<file path="src/rtl/pc_pkg.sv">
// Shared constants and the next-PC source encoding for the fetch address generator.
package pc_pkg;

    localparam int XLEN = 32;
    localparam logic [XLEN-1:0] RESET_VECTOR_DEF = 32'h0000_0000;
    localparam logic [XLEN-1:0] TRAP_VECTOR_DEF  = 32'h0000_0100;
    localparam int INSTR_BYTES = 4;

    typedef enum logic [2:0] {
        RESET,
        TRAP,
        MISALIGN,
        REDIRECT,
        RAS,
        SEQ,
        HOLD
    } next_pc_sel_e;

endpackage

</file>
<file path="src/rtl/return_address_stack.sv">
// Circular return-address stack: saturating count, the oldest entry is overwritten on overflow.
module return_address_stack
    import pc_pkg::*;
#(
    parameter int WIDTH     = XLEN,
    parameter int RAS_DEPTH = 4
) (
    input  logic             clk,
    input  logic             reset,
    input  logic             push,
    input  logic             pop,
    input  logic [WIDTH-1:0] push_data,
    output logic [WIDTH-1:0] top,
    output logic             empty
);

    localparam int PTR_W = $clog2(RAS_DEPTH);
    localparam int CNT_W = $clog2(RAS_DEPTH + 1);

    logic [WIDTH-1:0] entries_q [RAS_DEPTH];
    logic [WIDTH-1:0] entries_d [RAS_DEPTH];
    logic [PTR_W-1:0] ptr_q, ptr_d;
    logic [CNT_W-1:0] count_q, count_d;
    logic [PTR_W-1:0] top_idx;

    // ptr_q is the next free slot, so the top lives one slot below it.
    assign top_idx = ptr_q - 1'b1;
    assign top     = entries_q[top_idx];
    assign empty   = (count_q == '0);

    always_comb begin
        entries_d = entries_q;
        ptr_d     = ptr_q;
        count_d   = count_q;
        if (push && pop) begin
            entries_d[top_idx] = push_data;
        end else if (push) begin
            entries_d[ptr_q] = push_data;
            ptr_d            = ptr_q + 1'b1;
            if (count_q != CNT_W'(RAS_DEPTH)) begin
                count_d = count_q + 1'b1;
            end
        end else if (pop && !empty) begin
            ptr_d   = ptr_q - 1'b1;
            count_d = count_q - 1'b1;
        end
    end

    always_ff @(posedge clk) begin
        if (reset) begin
            ptr_q   <= '0;
            count_q <= '0;
        end else begin
            ptr_q   <= ptr_d;
            count_q <= count_d;
        end
        entries_q <= entries_d;
    end

endmodule

</file>
<file path="src/rtl/pc_generator.sv">
// Fetch-address generator: holds the fetch PC, handles stall, redirect, trap and
// misaligned targets, and predicts returns through a small return-address stack.
module pc_generator
    import pc_pkg::*;
#(
    parameter int               WIDTH        = XLEN,
    parameter logic [WIDTH-1:0] RESET_VECTOR = RESET_VECTOR_DEF,
    parameter logic [WIDTH-1:0] TRAP_VECTOR  = TRAP_VECTOR_DEF,
    parameter int               RAS_DEPTH    = 4
) (
    input  logic             clk,
    input  logic             reset,
    input  logic             stall,
    input  logic             fetch_ready,
    input  logic             redirect_valid,
    input  logic [WIDTH-1:0] redirect_target,
    input  logic             trap_valid,
    input  logic [WIDTH-1:0] trap_epc,
    input  logic             ras_push,
    input  logic             ras_pop,
    output logic             pc_valid,
    output logic [WIDTH-1:0] pc_out,
    output logic [WIDTH-1:0] pc_plus4,
    output logic [WIDTH-1:0] epc_out,
    output logic             misalign_err,
    output logic             ras_empty
);

    logic [WIDTH-1:0] pc_q, pc_d;
    logic [WIDTH-1:0] epc_q, epc_d;
    logic             valid_q, valid_d;
    logic             misalign_q, misalign_d;

    logic             accept;
    logic             target_misaligned;
    logic             ras_push_en, ras_pop_en;
    logic [WIDTH-1:0] ras_top;
    logic             ras_is_empty;
    next_pc_sel_e     sel;

    assign accept            = valid_q & fetch_ready & ~stall;
    assign target_misaligned = (redirect_target[1:0] != 2'b00);
    assign pc_plus4          = pc_q + WIDTH'(INSTR_BYTES);

    // A redirect or trap squashes the fetch it lands on, including its RAS effect.
    assign ras_push_en = accept & ras_push & ~trap_valid & ~redirect_valid;
    assign ras_pop_en  = accept & ras_pop & ~trap_valid & ~redirect_valid;

    always_comb begin
        if (reset)                                  sel = RESET;
        else if (trap_valid)                        sel = TRAP;
        else if (redirect_valid && target_misaligned) sel = MISALIGN;
        else if (redirect_valid)                    sel = REDIRECT;
        else if (accept && ras_pop && !ras_is_empty) sel = RAS;
        else if (accept)                            sel = SEQ;
        else                                        sel = HOLD;
    end

    always_comb begin
        pc_d       = pc_q;
        epc_d      = epc_q;
        valid_d    = 1'b1;
        misalign_d = 1'b0;
        case (sel)
            RESET: begin
                pc_d    = RESET_VECTOR;
                epc_d   = '0;
                valid_d = 1'b0;
            end
            TRAP: begin
                pc_d  = TRAP_VECTOR;
                epc_d = trap_epc;
            end
            MISALIGN: begin
                pc_d       = TRAP_VECTOR;
                epc_d      = redirect_target;
                misalign_d = 1'b1;
            end
            REDIRECT: pc_d = redirect_target;
            RAS:      pc_d = ras_top;
            SEQ:      pc_d = pc_plus4;
            default:  pc_d = pc_q;
        endcase
    end

    always_ff @(posedge clk) begin
        if (reset) begin
            pc_q       <= RESET_VECTOR;
            epc_q      <= '0;
            valid_q    <= 1'b0;
            misalign_q <= 1'b0;
        end else begin
            pc_q       <= pc_d;
            epc_q      <= epc_d;
            valid_q    <= valid_d;
            misalign_q <= misalign_d;
        end
    end

    return_address_stack #(
        .WIDTH    (WIDTH),
        .RAS_DEPTH(RAS_DEPTH)
    ) u_ras (
        .clk      (clk),
        .reset    (reset),
        .push     (ras_push_en),
        .pop      (ras_pop_en),
        .push_data(pc_plus4),
        .top      (ras_top),
        .empty    (ras_is_empty)
    );

    assign pc_valid     = valid_q;
    assign pc_out       = pc_q;
    assign epc_out      = epc_q;
    assign misalign_err = misalign_q;
    assign ras_empty    = ras_is_empty;

endmodule

</file>
<file path="config.mk">
export PLATFORM = ihp-sg13g2
export DESIGN_NAME = pc_generator
export DESIGN_NICKNAME = d
export VERILOG_FILES = /design/src/rtl/pc_pkg.sv /design/src/rtl/return_address_stack.sv /design/src/rtl/pc_generator.sv
export SDC_FILE = /design/constraint.sdc
export NUM_CORES = 1
export LEC_CHECK = 0
export BUFFER_PORTS_ARGS = -buffer_cell sg13g2_buf_2
export CELL_PAD_IN_SITES_DETAIL_PLACEMENT = 0
export CELL_PAD_IN_SITES_GLOBAL_PLACEMENT = 1
export CORE_MARGIN = 17
export CORE_UTILIZATION = 47
export CTS_BUF_LIST = sg13g2_buf_16
export CTS_CLUSTER_SIZE = 4
export DETAILED_ROUTE_END_ITERATION = 8
export PLACE_DENSITY_LB_ADDON = 0.1
export SKIP_CTS_REPAIR_TIMING = 1
export SLEW_MARGIN = 5
export SYNTH_ARGS = -nofsm -noshare
export SYNTH_HDL_FRONTEND = slang
export SYNTH_SLANG_ARGS = --single-unit
</file>
<file path="constraint.sdc">
create_clock -name clk -period 1.9 [get_ports clk]
set_input_delay 0.57 -clock clk [delete_from_list [all_inputs] [get_ports clk]]
set_output_delay 0.57 -clock clk [all_outputs]
set_load 0.02 [all_outputs]
</file>
==> results of run 1 <==
logic make-up (layout without fill, tap and decap cells):
kind of cell	after synthesis	in the layout	synth area share (%)
AO/OA/AOI/OAI	246	246	14.2
AND/OR/NAND/NOR	238	238	11.5
XOR/XNOR	33	33	2.64
multiplexers	88	88	12.3
other	1	199	0.0400
flip-flops	199	199	53.8
buffers and inverters	131	488	5.60
state kept, by name, summed over array words and instances, names as in the netlist:
signal,cells
u_ras.entries_q,128
epc_out,32
pc_out,32
u_ras.count_q,3
u_ras.ptr_q,2
misalign_err,1
pc_valid,1
stage by stage:
step	utilization, %	hold slack (ns)	worst slack [ns]
2_1_floorplan	-	0.262	0.0502
3_3_place_gp	57.8	0.272	-0.0144
3_5_place_dp	57.8	0.278	-0.0406
4_1_cts	63.8	0.283	-0.340
5_1_grt	65.3	0.290	-0.299
6_report	65.3	0.281	-0.165
synthesized netlist by cell type:
cell type	number	share of area, %
a21oi_1	47	2.4
and2_1	7	0.35
xor2_1	7	0.56
buf_1	52	2.1
buf_4	2	0.16
mux2_1	56	5.6
a22oi_1	56	3.4
nand3b_1	2	0.14
nor3_1	5	0.25
nor4_2	1	0.12
nand2b_1	5	0.25
or3_1	6	0.42
o21ai_1	93	4.7
and4_1	5	0.40
buf_2	27	1.4
nand4_1	19	1.1
nand2_1	137	5.5
or2_1	2	0.10
nor3_2	2	0.18
inv_1	45	1.4
buf_8	5	0.65
a221oi_1	29	2.3
nor2_2	2	0.12
and3_1	10	0.70
nor2b_1	5	0.25
dfrbpq_1	199	54
a21o_1	21	1.5
or4_1	4	0.32
nor4_1	2	0.12
nand3_1	14	0.70
xnor2_1	26	2.1
nor2_1	10	0.40
tiehi	1	0.040
mux4_1	32	6.7
critical path, cell delays in order, from the launching register on:
cell and delay, ns:
dfrbpq_1 0.19, nand4_1 0.11, buf_2 0.13, nor2_2 0.14, buf_1 0.14, nand3_1 0.18, xnor2_1 0.17, inv_1 0.05
buf_2 0.10
worst max path at each step:
stage | from | endpoint | cells past startpoint
detailed placement | stall | u_ras.entries_q[49] | 9
finish | pc_out[5] | pc_plus4[24] | 8
CTS | pc_out[9] | pc_plus4[22] | 6
global placement | stall | u_ras.entries_q[63] | 8
global route | pc_out[5] | pc_plus4[24] | 8
floorplan | pc_out[3] | pc_plus4[25] | 7
area by class of cell:
cell class | count | area, um2 | share of cell area, %
inverter | 45 | 252 | 1.02
clock inverter | 7 | 38.1 | 0.155
sequential | 199 | 9760 | 39.6
multi-input combinational | 605 | 7380 | 30.0
tie | 199 | 1440 | 5.86
timing repair buffer | 387 | 3540 | 14.4
clock buffer | 49 | 2220 | 9.02
metal layers:
layer | up-vias | track usage (%) | share of wire, %
Metal5 | - | 0 | 0
Metal4 | 0 | 0.0661 | 2.2
Metal3 | 146 | 17.5 | 45
Metal2 | 3981 | 25.4 | 53
Metal1 | 4477 | - | -
where the power goes:
part,internal [mW],switching [mW],total (mW)
Sequential,5.80,0.0348,5.83
Combinational,0.196,0.306,0.503
Clock,3.75,1.50,5.24
Total,9.74,1.84,11.6
==> results.toml, run 1 <==
[status]
outcome = "finished with violations"
violations = "fanout limit, setup timing"

[floorplanning]
die_w_um = 230
start_util_pct = 48.0
fp.coreArea_mm2 = 0.0378
die_h_um = 230
std_cell_rows = 51
io_pins = 171
taps = 0
dieArea_mm2 = 0.0531

[sta]
setup_viol = 18
worst_pin_slew_ns = 0.394
slew_violations = 0
grt_setup_unrepaired = "true"
timing.fmax_ghz = 0.484
final.setup.worst_slack_ns = -0.165
hold_violations = 0
fin_crit_sh_pct = 109
post-route-min-period_ns = 2.06
drv_fanout = 1
setup_tns_ns = -1.93
max-slew-margin-rel_pct = 84.3
skew_ns = 0.00386

[cts]
cts_sinks = 199
clock_latency_ns = 0.29
clkTransAtPathRegs_ns = 0.02
clk_path_buf_depth = 3
cts_buffers = 49
htreeDepth = 5
root_buffer = "buf_16"
cts_tree = "done"

[setup_path]
rr_startpoint = "pc_out[5]"
rrSetupSlack_ns = 0.29
critical_path.endpoint_type = "output port"
crit_fanout = 6
timing.setup.critical_path_class = "flop to output port"
arrival_ns = 1.49
reg2reg_depth = 11
worst_setup_path_start_kind = "flop"
required_ns = 1.33
r2r_end = "u_ras.entries_q[31]"

[cells_and_area]
n_antenna_cell = 0
final_cell_mix = "206 x buf_2, 199 x tiehi, 191 x dfrbpq_1"
nNetsFinal = 1558
final_layout_size_suffix_gt1_share_pct = 20.7
fillers = 1855
finalInstanceArea_mm2 = 0.0246
area_growth_pct = 35.9
instances_no_fill = 1491
final_common_cell = "buf_2"

[synth]
yosys_warnings = 1
avgSynthCellArea_um2 = 19.4
synth_area_mm2 = 0.0181
synthDistinctLibCells = 34
ys_seq_area_share_pct = 53.8
synth_cells = 936
synth_seq_cells = 199

[place]
placed_cell_area_mm2 = 0.0218
dp_cells = 1392
io_buffers = 170
dp.final_hpwl_um = 34800
gp_congestion = 0.482

[run]
cap_violations = 0

[min_path]
hold-path-cell-count = 2
holdPathEnd = "u_ras.entries_q[18]"
worstHoldStart = "u_ras.entries_q[18]"
hold_path_class = "flop to flop"

[global_route]
grt_pass1_wl_um = 63600
grt.overflow.total = 0
grt_max_degree = 17
grt_pass1_vias = 8791
antenna_found_initial = 0
grtUsageTotal_pct = 10.6

[power_and_ir_drop]
p_leak_nw = 991
irDropWorstVdd_mv = 9.10
powerDensity_mw_per_mm2 = 470
power_mw = 11.6

[detailed_routing]
wl_metal3_um = 19700
totalWireLength_um = 43600
routedWlPerCell_um = 29.3
first_pass_iters = 5
drtAntennaViolNets = 0
drc = 0
num_vias = 8604
wl_metal4_um = 979
drt_iter0_markers = 398
drt-metal2-wl_um = 22900
routed_via_density = 5.77
Note: power is estimated with default switching activity, not from simulation.
==> run 2, diff against run 1 <==
--- a/config.mk
+++ b/config.mk
@@ -13,7 +13,7 @@
 export CTS_BUF_LIST = sg13g2_buf_16
 export CTS_CLUSTER_SIZE = 4
 export DETAILED_ROUTE_END_ITERATION = 8
-export PLACE_DENSITY_LB_ADDON = 0.1
+export PLACE_DENSITY_LB_ADDON = 0.15
 export SKIP_CTS_REPAIR_TIMING = 1
 export SLEW_MARGIN = 5
 export SYNTH_ARGS = -nofsm -noshare
==> constraint.sdc (replaced) <==
create_clock -name clk -period 1.94 [get_ports clk]
set_input_delay 0.582 -clock clk [delete_from_list [all_inputs] [get_ports clk]]
set_output_delay 0.582 -clock clk [all_outputs]
set_load 0.02 [all_outputs]
==> run 2 against run 1 <==
Design area is essentially flat. Critical endpoint is now pc_plus4[21]. The flow still finishes with violations (fanout limit, setup timing). Core utilization hardly changed. Clock skew about the same. Via count barely moved. Clock power shrank 1%. First-iteration DRC count up 35%. Cell count is 0.47% higher. Wire length up 0.91%. Sequential power fell by 2%. Sequential share of layout area barely moved. Non-clock buffer count rose by 7. Largest power group unchanged. Power fell by 1.6%.
==> results.toml, run 2 (synthesized netlist as in run 1, its figures left out) <==
[cells_and_area]
finalInstanceArea_mm2 = 0.0246
nNetsFinal = 1565
final_common_cell = "buf_2"
regMostFlops = "u_ras.entries_q"
n_antenna_cell = 0
fillers = 1870
final_cell_mix = "202 x buf_2, 199 x tiehi, 194 x dfrbpq_1"
area_growth_pct = 35.9
final_layout_size_suffix_gt1_share_pct = 20.0
largest_reg_flops = 128

[setup_path]
crit_start = "pc_out[5]"
worstSetupEndpoint = "pc_plus4[21]"
timing.setup.critical_path_class = "flop to output port"
critical_path.endpoint_type = "output port"
reg2reg_depth = 17
arrival_ns = 1.53
rr_startpoint = "pc_out[5]"
rrSetupSlack_ns = 0
crit_fanout = 7
worst_setup_path_start_kind = "flop"
r2r_end = "u_ras.entries_q[28]"
required_ns = 1.36

[cts]
cts_sinks = 199
cts_tree = "done"
clk_path_buf_depth = 3
cts_buffers = 49
clkTransAtPathRegs_ns = 0.02
root_buffer = "buf_16"
clock_latency_ns = 0.29
htreeDepth = 5

[floorplanning]
start_util_pct = 48.0
taps = 0
io_pins = 171
die_w_um = 230
std_cell_rows = 51
fp.coreArea_mm2 = 0.0378
die_h_um = 230
dieArea_mm2 = 0.0531

[sta]
post-route-min-period_ns = 2.11
fin_crit_sh_pct = 109
max-slew-margin-rel_pct = 85.1
timing.fmax_ghz = 0.474
hold_violations = 0
drv_fanout = 1
setup_viol = 19
grt_setup_unrepaired = "true"
hold_ws_ns = 0.282
slew_violations = 0
final.setup.worst_slack_ns = -0.171
worst_pin_slew_ns = 0.374
skew_ns = 0.00418

[detailed_routing]
first_pass_iters = 5
routedWlPerCell_um = 29.4
totalWireLength_um = 44000
drt_iter0_markers = 539
drtAntennaViolNets = 0
routed_via_density = 5.74
num_vias = 8603
drc = 0

[run]
cap_violations = 0

[global_route]
grt_pass1_vias = 8829
antenna_found_initial = 0
grtUsageTotal_pct = 10.7
grt_pass1_wl_um = 64700
grt.overflow.total = 0
grt_max_degree = 17

[min_path]
hold_path_class = "flop to flop"

[power_and_ir_drop]
irDropWorstVdd_mv = 19.2
p_leak_nw = 983
powerDensity_mw_per_mm2 = 462

[place]
dp.final_hpwl_um = 34300
io_buffers = 170
gp_congestion = 0.475
placed_cell_area_mm2 = 0.0219

[status]
outcome = "finished with violations"
violations = "fanout limit, setup timing"
run 2: worst min-delay path by stage:
stage | slack, ns | to | start | cells past startpoint
final | 0.28 | u_ras.entries_q[24] | u_ras.entries_q[24] | 2
after global routing | 0.30 | u_ras.entries_q[57] | u_ras.entries_q[57] | 2
after CTS | 0.28 | u_ras.entries_q[12] | u_ras.entries_q[12] | 2
after detailed placement | 0.28 | u_ras.entries_q[12] | u_ras.entries_q[12] | 2
after global placement | 0.27 | u_ras.entries_q[16] | u_ras.entries_q[16] | 2
after floorplan | 0.26 | u_ras.entries_q[102] | u_ras.entries_q[102] | 2
run 2: cell type report:
| class | instances | area, um2 | area share [%] |
|---|---|---|---|
| repair buffers | 394 | 3550 | 14.4 |
| tie cells | 199 | 1440 | 5.86 |
| clock inverters | 7 | 38.1 | 0.155 |
| multi-input cells | 605 | 7380 | 29.9 |
| flip-flops and latches | 199 | 9760 | 39.6 |
| clock buffers | 49 | 2220 | 9.02 |
| inverters | 45 | 249 | 1.01 |
run 2: worst max-delay path: stages, from the launching register on:
cell and delay [ns]:
dfrbpq_2 0.19, nand4_1 0.11, buf_2 0.12, nor2_2 0.12, buf_8 0.12, nand4_1 0.20
xnor2_1 0.21, inv_1 0.09, buf_8 0.09
run 2: per-stage QoR:
stage	std cells	setup TNS (ns)	setup slack [ns]	utilization, %	total power [mW]
floorplan	1134	0	0.0782	-	6.01
global placement	1391	0	0.0425	57.9	6.22
detailed placement	1391	-0.0912	-0.0204	57.9	6.22
CTS	1447	-4.30	-0.298	63.9	11.4
global route	1498	-4.94	-0.312	65.2	11.6
finish	1498	-1.71	-0.171	65.2	11.4
run 2: report_power, final:
group          switching [mW]  total (mW)  internal, mW
sequential             0.0336        5.71          5.68
combinational           0.305       0.497         0.192
clock                    1.51        5.18          3.67
run 2: per-layer routing:
metal	vias up	routed length, um	GRT usage, %
Metal3	125	21700	18.8
Metal5	-	0	0
Metal2	3987	21500	24.7
Metal1	4491	-	-
Metal4	0	822	0
==> run 3, diff against run 2 <==
--- a/config.mk
+++ b/config.mk
@@ -5,11 +5,12 @@
 export SDC_FILE = /design/constraint.sdc
 export NUM_CORES = 1
 export LEC_CHECK = 0
+export ABC_AREA = 1
 export BUFFER_PORTS_ARGS = -buffer_cell sg13g2_buf_2
 export CELL_PAD_IN_SITES_DETAIL_PLACEMENT = 0
 export CELL_PAD_IN_SITES_GLOBAL_PLACEMENT = 1
 export CORE_MARGIN = 17
-export CORE_UTILIZATION = 47
+export CORE_UTILIZATION = 45
 export CTS_BUF_LIST = sg13g2_buf_16
 export CTS_CLUSTER_SIZE = 4
 export DETAILED_ROUTE_END_ITERATION = 8
==> run 3 against run 2 <==
Design area fell by 0.94%. Hold slack gained 0.0073 ns. Combinational power is 13% higher. Setup slack got worse by 0.82 ns. Clock skew is 0.0025 ns higher. Fmax shrank 28%. Register-to-register slack lost 0.51 ns. The run still ends with fanout limit, setup timing unresolved. Via count up 2.9%. Clock-buffer cell count stayed put. Global-route usage shrank 0.42 points. Clock power barely moved. Die area decreased by 0.42%.
==> results.toml, run 3 <==
[status]
outcome = "finished with violations"
violations = "fanout limit, setup timing"

[place]
dp_slack_ns = -0.639
io_buffers = 170
placed_cell_area_mm2 = 0.0215
gp_congestion = 0.443
dp.final_hpwl_um = 33200

[synth]
avgSynthCellArea_um2 = 16.2
yosys.area.top_type = "dfrbpq_1"
ys_seq_area_share_pct = 56.5
synth.most_common_cell = "dfrbpq_1"
synth_seq_cells = 199
synthFlopType = "dfrbpq_1"
yosys.area_share.simple_pct = 14.3
synth-compound-area-share_pct = 20.6
synth_mux_area_share_pct = 0.210
synth_area_mm2 = 0.0173
synth_comb_area_leader = "compound AO/OA/AOI/OAI gates"
synthDistinctLibCells = 29
synthTopCellsByCount = "199 x dfrbpq_1, 133 x nand2_1, 120 x nor2_1"
synthXorXnorAreaFrac_pct = 1.18
synth_cells = 1068
yosys_warnings = 1
yosys-top-cells-area = "dfrbpq_1 56%, a22oi_1 6.1%, a21oi_1 5.8%, nand2_1 5.6%, nor2_1 5.0%"
synth_top_area_share_pct = 56.5

[cells_and_area]
fillers = 1893
final_layout_size_suffix_gt1_share_pct = 22.7
largest_reg_flops = 128
final_cell_mix = "199 x tiehi, 197 x dfrbpq_1, 184 x buf_2"
finalInstanceArea_mm2 = 0.0244
n_antenna_cell = 0
nNetsFinal = 1694
area_growth_pct = 41.3
final_common_cell = "tiehi"
regMostFlops = "u_ras.entries_q"

[setup_path]
crit_chain = "nand2_2, nor3_2, nand4_1, nor3_2, nand4_1, buf_2, nor3_2, nand4_1, nor3_2, nand4_1, nor3_2, buf_8, buf_1, buf_1, a21oi_1, buf_2"
required_ns = 1.36
timing.setup.critical_path_class = "flop to output port"
slowest_delay_ns = 0.19
cpMaxStageDelayCell = "nand4_1"
worst_setup_path_start_kind = "flop"
rrSetupSlack_ns = -0.51
arrival_ns = 2.35
cp_common_cell = "nor3_2"
critical_path.endpoint_type = "output port"
crit_fanout = 6

[floorplanning]
fp.coreArea_mm2 = 0.0377
std_cell_rows = 51
taps = 0
die_w_um = 230
io_pins = 171
die_h_um = 230
start_util_pct = 45.9
dieArea_mm2 = 0.0529

[detailed_routing]
drt_iter0_markers = 380
drtAntennaViolNets = 0
num_vias = 8850
routed_via_density = 5.44
routedWlPerCell_um = 26.0
first_pass_iters = 5
drc = 0
totalWireLength_um = 42400

[sta]
max-slew-margin-rel_pct = 80.5
hold_ws_ns = 0.289
setup_tns_ns = -32.08
slew_violations = 0
final.setup.worst_slack_ns = -0.991
skew_ns = 0.00664
hold_violations = 0
timing.fmax_ghz = 0.341
drv_fanout = 1
worst_pin_slew_ns = 0.489
post-route-min-period_ns = 2.93
fin_crit_sh_pct = 151
setup_viol = 92
grt_setup_unrepaired = "true"

[power_and_ir_drop]
irDropWorstVdd_mv = 7.05
p_leak_nw = 1010
powerDensity_mw_per_mm2 = 477

[global_route]
grt_pass1_vias = 9121
grt_max_degree = 17
grtUsageTotal_pct = 10.3
grt_pass1_wl_um = 62300
grt.overflow.total = 0
antenna_found_initial = 0

[cts]
clkTransAtPathRegs_ns = 0.02
htreeDepth = 5
cts_sinks = 199
clk_path_buf_depth = 3
clock_latency_ns = 0.29
cts_buffers = 49
cts_tree = "done"
root_buffer = "buf_16"

[run]
cap_violations = 0

[min_path]
hold_path_class = "flop to flop"
[run 3: cell types whose count changed after synthesis, moves of 13 or more]
cell     delta
a21oi_1    +64
nor2_1    +110
a22oi_1    +41
buf_2      -26
buf_1      +22
xnor2_1    -15
inv_1      +68
nand2_2    +15
mux2_1     -54
mux4_1     -32
a21oi_2    +13
[run 3: power breakdown]
| group | switching [mW] | internal (mW) |
|---|---|---|
| combinational | 0.346 | 0.215 |
| clock | 1.49 | 3.67 |
| sequential | 0.0696 | 5.84 |
[run 3: through the flow]
| step | utilization, % | instances | power (mW) |
|---|---|---|---|
| finish | 64.8 | 1628 | 11.6 |
| global route | 64.8 | 1628 | 11.9 |
| CTS | 63.1 | 1606 | 11.6 |
| detailed placement | 57.1 | 1549 | 6.47 |
| global placement | 57.1 | 1549 | 6.46 |
| floorplan | - | 1266 | 6.22 |
[run 3: critical path, delay by kind of cell, from the launching register on]
kind,cells,cell delay (ns)
simple gates,10,1.33
buf+inv,5,0.50
flops,1,0.18
compound gates,1,0.04
[run 3: path summary, 6_finish.rpt]
check                                    startpoint                   to  cells past startpoint
worst max-delay path                      pc_out[2]         pc_plus4[26]                     16
worst min register to register  u_ras.entries_q[11]  u_ras.entries_q[11]                      2
worst min-delay path            u_ras.entries_q[11]  u_ras.entries_q[11]                      2
worst max register to register            pc_out[2]           pc_out[24]                     17
[run 3: cell type report]
type	instances	area (um2)	area share [%]
Multi-Input combinational cell	675	6380	26.1
Clock inverter	8	43.5	0.178
Sequential cell	199	9750	40.0
Clock buffer	49	2220	9.11
Tie cell	199	1440	5.92
Timing Repair Buffer	383	3880	15.9
Inverter	115	684	2.80
[run 3: cells by family (layout without fill, tap and decap cells)]
logic type      Yosys count  in the layout
compound gates          346            346
simple gates            313            313
mux                       2              2
other cells               1            199
buf+inv                 193            555
flops                   199            199
xor+xnor                 14             14
[run 3: metal layers]
metal | vias up | track usage [%] | wire length [um]
Metal1 | 4710 | - | -
Metal2 | 4008 | 21.8 | 19700
Metal3 | 132 | 19.6 | 22000
Metal4 | 0 | 0 | 714
Metal5 | - | 0 | 0
